## src/rtl/immgen_stage_if.sv

```systemverilog
// Decode-stage handshake bundle for immgen_stage.
// Ports:
//   in_valid/in_ready/in_instr/in_pc  - instruction + PC input channel
//   out_valid/out_ready/out_*         - registered decode result channel
// Modports: slave = stage view, master = producer/consumer view.
interface immgen_stage_if #(
  parameter int unsigned XLEN = 32
);
  logic            in_valid;
  logic            in_ready;
  logic [31:0]     in_instr;
  logic [XLEN-1:0] in_pc;

  logic            out_valid;
  logic            out_ready;
  logic [31:0]     out_instr;
  logic [XLEN-1:0] out_pc;
  logic [XLEN-1:0] out_imm;
  logic [XLEN-1:0] out_target;
  logic [2:0]      out_fmt;
  logic            out_illegal;

  modport slave (
    input  in_valid, in_instr, in_pc, out_ready,
    output in_ready, out_valid, out_instr, out_pc, out_imm, out_target,
           out_fmt, out_illegal
  );

  modport master (
    output in_valid, in_instr, in_pc, out_ready,
    input  in_ready, out_valid, out_instr, out_pc, out_imm, out_target,
           out_fmt, out_illegal
  );
endinterface

```

## src/rtl/immgen_stage.sv

```systemverilog
// Registered RV immediate-generation stage with a 2-entry skid buffer.
// Decodes the instruction format, builds the sign-extended immediate and
// pc + imm on the input side, then holds results in OUT/SKID registers.
// Ports:
//   clk   - clock
//   reset - synchronous active-high reset (zeroes data, empties stage)
//   flush - synchronous; drops held entries and the current input
//   bus   - immgen_stage_if.slave handshake bundle
// XLEN must be 32 or 64.
module immgen_stage #(
  parameter int unsigned XLEN = 32
) (
  input  logic           clk,
  input  logic           reset,
  input  logic           flush,
  immgen_stage_if.slave  bus
);

  localparam int unsigned IW = 32;
  localparam int unsigned FW = 3;

  localparam logic [FW-1:0] FMT_R = 3'd0;
  localparam logic [FW-1:0] FMT_I = 3'd1;
  localparam logic [FW-1:0] FMT_S = 3'd2;
  localparam logic [FW-1:0] FMT_B = 3'd3;
  localparam logic [FW-1:0] FMT_U = 3'd4;
  localparam logic [FW-1:0] FMT_J = 3'd5;
  localparam logic [FW-1:0] FMT_X = 3'd7;

  typedef enum logic [1:0] {
    EMPTY = 2'd0,
    ONE   = 2'd1,
    TWO   = 2'd2
  } state_t;

  typedef struct packed {
    logic [IW-1:0]   instr;
    logic [XLEN-1:0] pc;
    logic [XLEN-1:0] imm;
    logic [XLEN-1:0] target;
    logic [FW-1:0]   fmt;
    logic            illegal;
  } entry_t;

  state_t state_q, state_d;
  entry_t out_q, out_d;
  entry_t skid_q, skid_d;
  entry_t dec_c;
  logic   in_ready_q;
  logic   out_valid_q;
  logic   accept_c;
  logic   drain_c;

  logic [IW-1:0]        ins;
  logic signed [IW-1:0] imm32_c;

  assign ins = bus.in_instr;

  // Format decode and immediate assembly; every format fits in 32 bits and
  // is then sign-extended to XLEN by a signed width cast.
  always_comb begin : decode
    imm32_c     = '0;
    dec_c       = '0;
    dec_c.instr = ins;
    dec_c.pc    = bus.in_pc;
    case (ins[6:0])
      7'b0000011, 7'b0001111, 7'b0010011,
      7'b0011011, 7'b1100111, 7'b1110011: begin
        dec_c.fmt = FMT_I;
        imm32_c   = {{20{ins[31]}}, ins[31:20]};
      end
      7'b0100011: begin
        dec_c.fmt = FMT_S;
        imm32_c   = {{20{ins[31]}}, ins[31:25], ins[11:7]};
      end
      7'b1100011: begin
        dec_c.fmt = FMT_B;
        imm32_c   = {{19{ins[31]}}, ins[31], ins[7], ins[30:25], ins[11:8], 1'b0};
      end
      7'b0110111, 7'b0010111: begin
        dec_c.fmt = FMT_U;
        imm32_c   = {ins[31:12], 12'b0};
      end
      7'b1101111: begin
        dec_c.fmt = FMT_J;
        imm32_c   = {{11{ins[31]}}, ins[31], ins[19:12], ins[20], ins[30:21], 1'b0};
      end
      7'b0110011, 7'b0111011: begin
        dec_c.fmt = FMT_R;
      end
      default: begin
        dec_c.fmt     = FMT_X;
        dec_c.illegal = 1'b1;
      end
    endcase
    dec_c.imm    = XLEN'(imm32_c);
    dec_c.target = bus.in_pc + dec_c.imm;
  end

  // Occupancy FSM: OUT always holds the oldest entry, SKID the younger one.
  always_comb begin : next_state
    state_d  = state_q;
    out_d    = out_q;
    skid_d   = skid_q;
    accept_c = bus.in_valid & in_ready_q;
    drain_c  = out_valid_q & bus.out_ready;
    if (flush) begin
      state_d = EMPTY;
    end else begin
      case (state_q)
        EMPTY: begin
          if (accept_c) begin
            out_d   = dec_c;
            state_d = ONE;
          end
        end
        ONE: begin
          if (accept_c && drain_c) begin
            out_d = dec_c;
          end else if (drain_c) begin
            state_d = EMPTY;
          end else if (accept_c) begin
            skid_d  = dec_c;
            state_d = TWO;
          end
        end
        TWO: begin
          // in_ready is low here, so only a drain can happen.
          if (drain_c) begin
            out_d   = skid_q;
            state_d = ONE;
          end
        end
        default: state_d = EMPTY;
      endcase
    end
  end

  // State and data registers; handshake flags derive from the next state so
  // in_ready never depends combinationally on out_ready.
  always_ff @(posedge clk) begin : regs
    if (reset) begin
      state_q     <= EMPTY;
      out_q       <= '0;
      skid_q      <= '0;
      in_ready_q  <= 1'b1;
      out_valid_q <= 1'b0;
    end else begin
      state_q     <= state_d;
      out_q       <= out_d;
      skid_q      <= skid_d;
      in_ready_q  <= (state_d != TWO);
      out_valid_q <= (state_d != EMPTY);
    end
  end

  assign bus.in_ready    = in_ready_q;
  assign bus.out_valid   = out_valid_q;
  assign bus.out_instr   = out_q.instr;
  assign bus.out_pc      = out_q.pc;
  assign bus.out_imm     = out_q.imm;
  assign bus.out_target  = out_q.target;
  assign bus.out_fmt     = out_q.fmt;
  assign bus.out_illegal = out_q.illegal;

endmodule

```

## src/flat_wrapper.sv

```systemverilog
// flat-port wrapper written by rule: the top's interface ports become plain ports
module immgen_stage_flat 
#(
  parameter int unsigned XLEN = 32
)
  (clk, reset, flush, bus_in_valid, bus_in_instr, bus_in_pc, bus_out_ready, bus_in_ready, bus_out_valid, bus_out_instr, bus_out_pc, bus_out_imm, bus_out_target, bus_out_fmt, bus_out_illegal);
  immgen_stage_if #(.XLEN(XLEN)) bus_i ();
  input  logic clk;
  input  logic reset;
  input  logic flush;
  input wire logic [$bits(bus_i.in_valid)-1:0] bus_in_valid;
  input wire logic [$bits(bus_i.in_instr)-1:0] bus_in_instr;
  input wire logic [$bits(bus_i.in_pc)-1:0] bus_in_pc;
  input wire logic [$bits(bus_i.out_ready)-1:0] bus_out_ready;
  output wire logic [$bits(bus_i.in_ready)-1:0] bus_in_ready;
  output wire logic [$bits(bus_i.out_valid)-1:0] bus_out_valid;
  output wire logic [$bits(bus_i.out_instr)-1:0] bus_out_instr;
  output wire logic [$bits(bus_i.out_pc)-1:0] bus_out_pc;
  output wire logic [$bits(bus_i.out_imm)-1:0] bus_out_imm;
  output wire logic [$bits(bus_i.out_target)-1:0] bus_out_target;
  output wire logic [$bits(bus_i.out_fmt)-1:0] bus_out_fmt;
  output wire logic [$bits(bus_i.out_illegal)-1:0] bus_out_illegal;
  assign bus_i.in_valid = bus_in_valid;
  assign bus_i.in_instr = bus_in_instr;
  assign bus_i.in_pc = bus_in_pc;
  assign bus_i.out_ready = bus_out_ready;
  assign bus_in_ready = bus_i.in_ready;
  assign bus_out_valid = bus_i.out_valid;
  assign bus_out_instr = bus_i.out_instr;
  assign bus_out_pc = bus_i.out_pc;
  assign bus_out_imm = bus_i.out_imm;
  assign bus_out_target = bus_i.out_target;
  assign bus_out_fmt = bus_i.out_fmt;
  assign bus_out_illegal = bus_i.out_illegal;
  immgen_stage #(.XLEN(XLEN)) u_core (.clk(clk), .reset(reset), .flush(flush), .bus(bus_i));
endmodule
```

## config.mk

```make
export PLATFORM = ihp-sg13g2
export DESIGN_NAME = immgen_stage_flat
export DESIGN_NICKNAME = d
export VERILOG_FILES = /design/src/rtl/immgen_stage_if.sv /design/src/rtl/immgen_stage.sv /design/src/flat_wrapper.sv
export SDC_FILE = /design/constraint.sdc
export NUM_CORES = 1
export LEC_CHECK = 0
export ABC_AREA = 1
export BUFFER_PORTS_ARGS = -buffer_cell sg13g2_buf_2
export CAP_MARGIN = 40
export CORE_ASPECT_RATIO = 2
export CORE_MARGIN = 20
export CORE_UTILIZATION = 55
export CTS_BUF_LIST = sg13g2_buf_8
export DETAILED_ROUTE_END_ITERATION = 12
export PLACE_DENSITY = 0.79
export SYNTH_ARGS = -nofsm -noshare
export SYNTH_HDL_FRONTEND = slang
export SYNTH_SLANG_ARGS = --single-unit
```

## constraint.sdc

```tcl
create_clock -name clk -period 5.72 [get_ports clk]
set_input_delay 0.858 -clock clk [delete_from_list [all_inputs] [get_ports clk]]
set_output_delay 0.858 -clock clk [all_outputs]
set_load 0.02 [all_outputs]
```

**After elaboration in Yosys (flattened, before gate mapping)**

Index checks and enable logic that the tools add are counted.

- Register bits after elaboration: 268
- Input bits: 69
- Output and inout port bits: 134
- Logic and storage cells: 64

- Add/sub/neg operators: 1
- Equal/unequal tests: 19
- Multiplexer cells: 14
- Bitwise gates (word level): 5
- Reduce and logical (&&, ||, !) cells: 10

Operators by type and width:

| cell | count |
|---|---|
| 2-to-1 mux 132 bit | 3 |
| one-hot mux 132 bit (3 select lines) | 1 |
| one-hot mux 32 bit (5 select lines) | 1 |
| adder 32 bit | 1 |
| == test 7 x 6 -> 1 bit, second input constant | 4 |
| == test 7 bit, second input constant | 4 |
| == test 7 x 5 -> 1 bit, second input constant | 3 |
| one-hot mux 3 bit (6 select lines) | 1 |
| OR reduction 13 bit | 1 |
| 2-to-1 mux 2 bit | 6 |
| AND reduction 5 bit | 2 |
| == test 7 x 2 -> 1 bit, second input constant | 1 |
| == test 7 x 4 -> 1 bit, second input constant | 1 |
| != test 2 x 1 -> 1 bit, second input constant | 3 |
| one-hot mux 2 bit (3 select lines) | 1 |
| OR reduction 6 bit | 1 |
| OR reduction 2 bit | 2 |
| inverter 1 bit | 3 |
| nonzero test 3 bit | 1 |
| bitwise AND 1 bit | 2 |
| == test 2 x 1 -> 1 bit, second input constant | 1 |
| == test 2 bit, second input constant | 1 |
| zero test 2 bit | 1 |
| != test 2 bit, second input constant | 1 |
| other kinds (3) | 3 |

**Depth between registers and ports, before layout**

Gate-level depths: netlist of the first run.

- Depth after elaboration: 7
- Depth in mapped cells: 41
- Gate-level depth less buffers: 40

**Worst setup path after synthesis of the first run**

No wires, ideal clock.

- Path type: input-to-reg
- Start point: input bus_in_instr[1]
- End point: register u_core.out_q (netlist bit u_core.bus.out_target[24])
- Setup time: 0.127 ns
- Data arrival time: 3.363 ns
- Data required time: 5.593 ns
- Slack: 2.230 ns
- Stages on the path: 36
- Buffers on the path: 0
- Path through: nand2_2 nor2_2 nand2_2 nor3_2 nand2_2 inv_2 nand2_2 a21oi_2 a21oi_2 o21ai_1 nand2_2 nand3_1 nand3_1 nand2_2 nand2_2 nand2_2 nand3_1 nand2_2 nand3_1 nand2_2 nand3_1 nand2_2 nand3_1 nand2_2 nand3_1 nand2_2 nand3_1 nand2_2 nand2_2 nand2_2 nand2_2 nand2_2 xnor2_1 inv_2 a21o_1 a21oi_2

- Longest elaborated chain between the ends: 6
- Elaborated cells on any way between the ends: 18
- Classes of those cells: add/sub (1); eq/ne (11); mux (4); reduce/logical (2)

RTL lines:

| element | line | RTL |
|---|---|---|
| start: declaration | flat_wrapper.sv:12 | `input wire logic [$bits(bus_i.in_instr)-1:0] bus_in_instr;` |
| == test 7 x 2 -> 1 bit, or another cell as far along | immgen_stage.sv:66 | `case (ins[6:0])` |
| OR reduction 6 bit or OR reduction 2 bit (tied branches) | immgen_stage.sv:66 |  |
| one-hot mux 32 bit (5 select lines) (*) | immgen_stage.sv:66 |  |
| adder 32 bit (*) | immgen_stage.sv:97 | `dec_c.target = bus.in_pc + dec_c.imm;` |
| 2-to-1 mux 132 bit, on equally long branches | immgen_stage.sv:118, immgen_stage.sv:112 |  |
| one-hot mux 132 bit (3 select lines) (*) | immgen_stage.sv:110 | `case (state_q)` |
| end signal: assignment | immgen_stage.sv:150 | `out_q <= out_d;` |
| end: declaration | immgen_stage.sv:46 | `entry_t out_q, out_d;` |

Mark *: on every way between the ends. The rest lies on a longest branch, timed or not. The select of a mux whose other input is x is not followed.
A chain may end at the register's enable or synchronous reset.

**Worst setup path in the final report of the first run**

- Start point: input bus_in_instr[2]
- End point: register u_core.out_q (netlist bit u_core.bus.out_target[25])

The elaborated chain is that of the path after synthesis.

==> impl_metrics.ini, run 1 <==
[power_and_ir_drop]
peakVddDrop_uv = 4580
total_power_w = 0.00413
power.density_nw_per_um2 = 135
leakagePower_nw = 1080

[cts]
numCtsBuffers = 43
post-cts-setup-buffers = 0
cts_resized = 0
path_clk_slew_ns = 0.03
cts_max_level = 3
postCtsHoldBufs = 0
clkSinkCount = 268
clock_path_buffers = 3
clkLatencyLatePin_ns = 0.29
root_buffer = buf_8
cts_tree = built

[routing]
wire_per_inst_um = 26.1
detail_route.vias_per_cell = 5.88
antenna_left = 0
drt_first_iter_violations = 926
num_vias = 13200
wl_metal3_um = 22900
wl_um = 58800
remaining_drc_errors = 0
routedLengthmetal2_um = 32500
first_pass_iters = 5
dr_wl_metal4_um = 3480

[sta]
final-setup-viol-count = 0
fin_crit_sh_pct = 67.0
clock_skew_ns = 0.00855
fmax_mhz = 261
tightestPinTransition_ns = 0.407
fin_ws_ns = 1.89
rsz0062_at_grt = no
finalHoldViolCount = 0
tns_ns = 0
final_max_slew_viol_count = 0
drv_fanout = 0
min_period_ns = 3.83
maxSlewHeadroom_pct = 83.8

[global_routing]
overflow = 0
antenna_found_initial = 0
grt_max_degree = 9
grt_use_total_pct = 11.7
grt_pass1_vias = 12700
grt_pass1_wl_um = 89300

[setup_path]
path_class = input port to flip-flop
crit_path_end_kind = flip-flop
cp-endpoint = u_core.bus.out_target[25]$_SDFFE_PP0P_
crit_cells = 36
timing.rr.end = u_core.bus.out_instr[13]$_SDFFE_PP0P_
startpoint_type = input port
timing.rr.start = u_core.state_q[1]$_SDFF_PP0_
critical-path-top-delay-family = simple AND/OR/NAND/NOR gates
crit_top_cell = nand2_2
r2r_setup_slack_ns = 3.15
crit_slowest_cell = a22oi_1
critPathLaunch = bus_in_instr[2]
rr_worst_depth = 13
path_buf_inv = 2
worstPathArrival_ns = 3.99
path_max_fanout = 5
crit_path_max_incr_delay_ns = 0.30
cp.required_ns = 5.88

[floorplanning]
start_util_pct = 56.2
die_w_um = 192
io_pins = 203
die_height_um = 345
design.die.area_um2 = 66300
core_area_um2 = 45400
taps = 0
core.rowCount = 79

[cells_and_area]
final_cell_mix = a21oi_1, o21ai_1, dfrbpq_1, tiehi, buf_2
final_nets = 2319
layout_commonest_cell = a21oi_1
nFillCells = 2337
multi_input_area_um2 = 10300
drive_gt1_share_pct = 14.5
areaGrowthSynthToFinish_pct = 19.6
diodes = 0
regArea_um2 = 13100

[yosys]
ys_types = 30
yosysWarnings = 1
synth_top_area_share_pct = 51.4
synth_seq_area_share_pct = 51.4
ys_ff_latch = 268
synth_top_area_cell = dfrbpq_1
postSynthAreaPerCell_um2 = 15.1
synthTopCellsByArea = dfrbpq_1, a21oi_1, o21ai_1
synth_area_um2 = 25500
syn_inst = 1687

[flow_run]
max_cap_violations = 0

[placement]
place_ws_ns = 1.69
gp_congestion = 0.544
port_buffers = 202
dp.final_hpwl_um = 48100

[hold_path]
hold_class = flip-flop to flip-flop

[outcome]
status = finished clean
[power breakdown]
part	switching, W	internal (W)	total [W]
Sequential	0.0000269	0.00263	0.00266
Combinational	0.000240	0.000113	0.000353
Clock	0.000484	0.000632	0.00112
Total	0.000751	0.00337	0.00413
[state kept, by name, indices dropped and copies added, names as in the netlist]
signal,count
u_core.bus.out_instr,32
u_core.bus.out_illegal,1
u_core.bus.out_imm,32
u_core.skid_q,132
u_core.bus.out_fmt,3
u_core.bus.out_pc,32
u_core.bus.out_valid,1
u_core.bus.out_target,32
u_core.state_q,2
u_core.bus.in_ready,1
[Yosys cell counts (all sizes together)]
master       instances
a21oi              405
dfrbpq             268
o21ai              268
nand2              179
inv                161
nor2               138
buf                120
a21o                43
nand3               28
nor2b               19
and2                16
xnor2               14
nand2b              12
xor2                 7
a221oi               2
a22oi                2
nor3                 2
dlygate4sd1          1
nand4                1
tiehi                1
[metrics by stage]
step	cells	area, µm²	util, %	hold slack [ns]
floorplan	1954	27500	-	0.269
global placement	2205	29400	64.6	0.279
detailed placement	2205	29400	64.6	0.286
CTS	2255	30500	67.2	0.295
global route	2255	30500	67.2	0.305
finish	2255	30500	67.2	0.293
[worst reg2reg max path, stage by stage (launching register included)]
cell,delay (ns)
dfrbpq_1,0.17
inv_1,0.05
nor2_1,0.18
nand3_1,0.13
a21oi_1,0.12
nand2_1,0.26
inv_1,0.23
buf_1,0.28
buf_1,0.24
buf_1,0.22
buf_1,0.21
buf_1,0.19
o21ai_1,0.09
a21oi_1,0.07
[worst min-delay path by stage]
stage / start / end / depth (start not counted) / slack [ns]
2_1_floorplan: u_core.skid_q[100]$_SDFFE_PP0P_ / u_core.skid_q[100]$_SDFFE_PP0P_ / 2 / 0.27
3_3_place_gp: u_core.skid_q[83]$_SDFFE_PP0P_ / u_core.skid_q[83]$_SDFFE_PP0P_ / 2 / 0.28
3_5_place_dp: u_core.skid_q[100]$_SDFFE_PP0P_ / u_core.skid_q[100]$_SDFFE_PP0P_ / 2 / 0.29
4_1_cts: u_core.skid_q[85]$_SDFFE_PP0P_ / u_core.skid_q[85]$_SDFFE_PP0P_ / 2 / 0.30
5_1_grt: u_core.skid_q[107]$_SDFFE_PP0P_ / u_core.skid_q[107]$_SDFFE_PP0P_ / 2 / 0.31
6_report: u_core.skid_q[85]$_SDFFE_PP0P_ / u_core.skid_q[85]$_SDFFE_PP0P_ / 2 / 0.29
[cell type report]
type / count / share of cell area, %
timing repair buffer: 372 / 10.0
clock buffer: 49 / 3.79
multi-input combinational: 1136 / 33.7
tie: 268 / 6.37
inverter: 161 / 3.08
clock inverter: 1 / 0.0357
sequential: 268 / 43.0
[cells by family (layout without fill, tap and decap cells)]
group,Yosys count,count (layout),synth area share (%)
AOI/OAI and AO/OA,720,720,26.5
xor gates and xnor gates,21,21,1.19
buffers and inverters,282,583,8.23
DFF,268,268,51.4
other,1,268,0.0284
and+or+nand+nor,395,395,12.6
[routing by layer]
layer,global-route usage [%],vias up,part of all wire (%)
Metal4,0.595,0,5.9
Metal2,32.3,6052,55
Metal1,-,6740,-
Metal3,15.8,457,39
Metal5,0,-,0
Note: power is estimated with default switching activity, not from simulation.
==> run 2, diff against run 1 <==
==> constraint.sdc (replaced) <==
create_clock -name clk -period 3.6 [get_ports clk]
set_input_delay 0.54 -clock clk [delete_from_list [all_inputs] [get_ports clk]]
set_output_delay 0.54 -clock clk [all_outputs]
set_load 0.02 [all_outputs]
==> impl_metrics.ini, run 2 (synthesis gave the netlist of run 1 again) <==
[cells_and_area]
final_nets = 2366
final_cell_mix = a21oi_1, o21ai_1, dfrbpq_1, tiehi, buf_1
areaGrowthSynthToFinish_pct = 21.2
diodes = 0
layout_commonest_cell = a21oi_1
regMostFlops = u_core.skid_q
final_core_util_pct = 68.1
largest_reg_flops = 132
drive_gt1_share_pct = 14.8

[global_routing]
grt_max_degree = 9
antenna_found_initial = 0
grt_use_total_pct = 11.7
overflow = 0
grt_pass1_wl_um = 88500
grt_pass1_vias = 12600

[placement]
place_ws_ns = -0.0628
dp.final_hpwl_um = 48500
port_buffers = 202
gp_congestion = 0.541

[cts]
clock_path_buffers = 3
clkSinkCount = 268
root_buffer = buf_8
postCtsHoldBufs = 0
path_clk_slew_ns = 0.03
cts_max_level = 3
numCtsBuffers = 43
cts_tree = built
clkLatencyLatePin_ns = 0.29

[setup_path]
timing.rr.end = u_core.bus.out_instr[15]$_SDFFE_PP0P_
path_buf_inv = 22
critPathLaunch = bus_in_instr[0]
path_class = input port to flip-flop
path_max_fanout = 4
timing.rr.start = u_core.state_q[1]$_SDFF_PP0_
crit_top_cell = buf_1
startpoint_type = input port
crit_path_end_kind = flip-flop
crit_path_max_incr_delay_ns = 0.24
worstPathArrival_ns = 3.72
crit_slowest_cell = nand3_1
critical-path-top-delay-family = buffers and inverters
cp.required_ns = 3.76
rr_worst_depth = 12
r2r_setup_slack_ns = 1.31

[routing]
num_vias = 13400
remaining_drc_errors = 0
antenna_left = 0
wire_per_inst_um = 26.0
drt_first_iter_violations = 924
first_pass_iters = 5
wl_um = 59900
detail_route.vias_per_cell = 5.84

[hold_path]
min_from = u_core.skid_q[71]$_SDFFE_PP0P_
hold_path_end = u_core.skid_q[71]$_SDFFE_PP0P_
hold_class = flip-flop to flip-flop
holdPathStages = 2

[floorplanning]
core_area_um2 = 45400
taps = 0
start_util_pct = 56.2
die_w_um = 192
die_height_um = 345
io_pins = 203
design.die.area_um2 = 66300
core.rowCount = 79

[sta]
tightestPinTransition_ns = 0.341
finalHoldViolCount = 0
fmax_mhz = 281
clock_skew_ns = 0.0132
fin_crit_sh_pct = 98.9
maxSlewHeadroom_pct = 86.4
final-setup-viol-count = 0
tns_ns = 0
rsz0062_at_grt = yes
min_period_ns = 3.56
final_max_slew_viol_count = 0
fin_ws_ns = 0.0388
drv_fanout = 0

[outcome]
status = finished clean

[flow_run]
max_cap_violations = 0

[power_and_ir_drop]
leakagePower_nw = 1060
power.density_nw_per_um2 = 212
peakVddDrop_uv = 11300
run 2: cell count changes in the layout (fill, tap and decap cells not counted), sizes merged:
cell / before / now
buf: 421 / 468
run 2: power breakdown:
part | switching (W) | internal (W) | total (W)
clock | 0.000772 | 0.00100 | 0.00178
combinational | 0.000386 | 0.000185 | 0.000571
sequential | 0.0000422 | 0.00418 | 0.00422
total | 0.00120 | 0.00537 | 0.00657
run 2: worst reg2reg max path, delay by kind of cell, from the launching register on:
| kind | cells | stage delay [ns] |
|---|---|---|
| compound gates | 3 | 0.28 |
| simple gates | 3 | 0.51 |
| flops | 1 | 0.17 |
| buf+inv | 6 | 1.19 |
run 2: final cells by class:
cell class | count | area, µm²
Fill cell | 2309 | 14500
Sequential cell | 268 | 13100
Multi-Input combinational cell | 1136 | 10300
Timing Repair Buffer | 419 | 3420
Tie cell | 268 | 1950
Clock buffer | 49 | 1160
Inverter | 161 | 940
Clock inverter | 1 | 10.9
run 2: worst max path at each step:
stage	cells after the start	slack, ns	endpoint
2_1_floorplan	36	0.43	u_core.bus.out_target[24]$_SDFFE_PP0P_
3_3_place_gp	39	0.08	u_core.bus.out_target[27]$_SDFFE_PP0P_
3_5_place_dp	39	-0.06	u_core.bus.out_target[24]$_SDFFE_PP0P_
4_1_cts	39	0.26	u_core.bus.out_target[24]$_SDFFE_PP0P_
5_1_grt	38	-0.14	u_core.bus.out_target[5]$_SDFFE_PP0P_
6_report	38	0.04	u_core.bus.out_target[5]$_SDFFE_PP0P_
run 2: per-stage QoR:
stage	power (W)	instances	hold slack [ns]	area (µm²)
finish	0.00657	2302	0.290	30900
detailed placement	0.00482	2217	0.283	29500
global placement	0.00480	2217	0.278	29500
CTS	0.00656	2267	0.292	30600
floorplan	0.00460	1954	0.269	27500
global route	0.00675	2302	0.309	30900
run 2: repair_timing:
item	4_1_cts	5_1_grt
endpoints found under the setup margin	0	15
setup buffers	0	35
gates resized for setup	0	9
run 2: per-layer routing:
layer | track usage (%) | vias up | routed length (µm)
Metal5 | 0 | - | 54
Metal4 | 0.394 | 9 | 4060
Metal3 | 15.7 | 516 | 23000
Metal2 | 32.6 | 6088 | 32800
Metal1 | - | 6824 | -
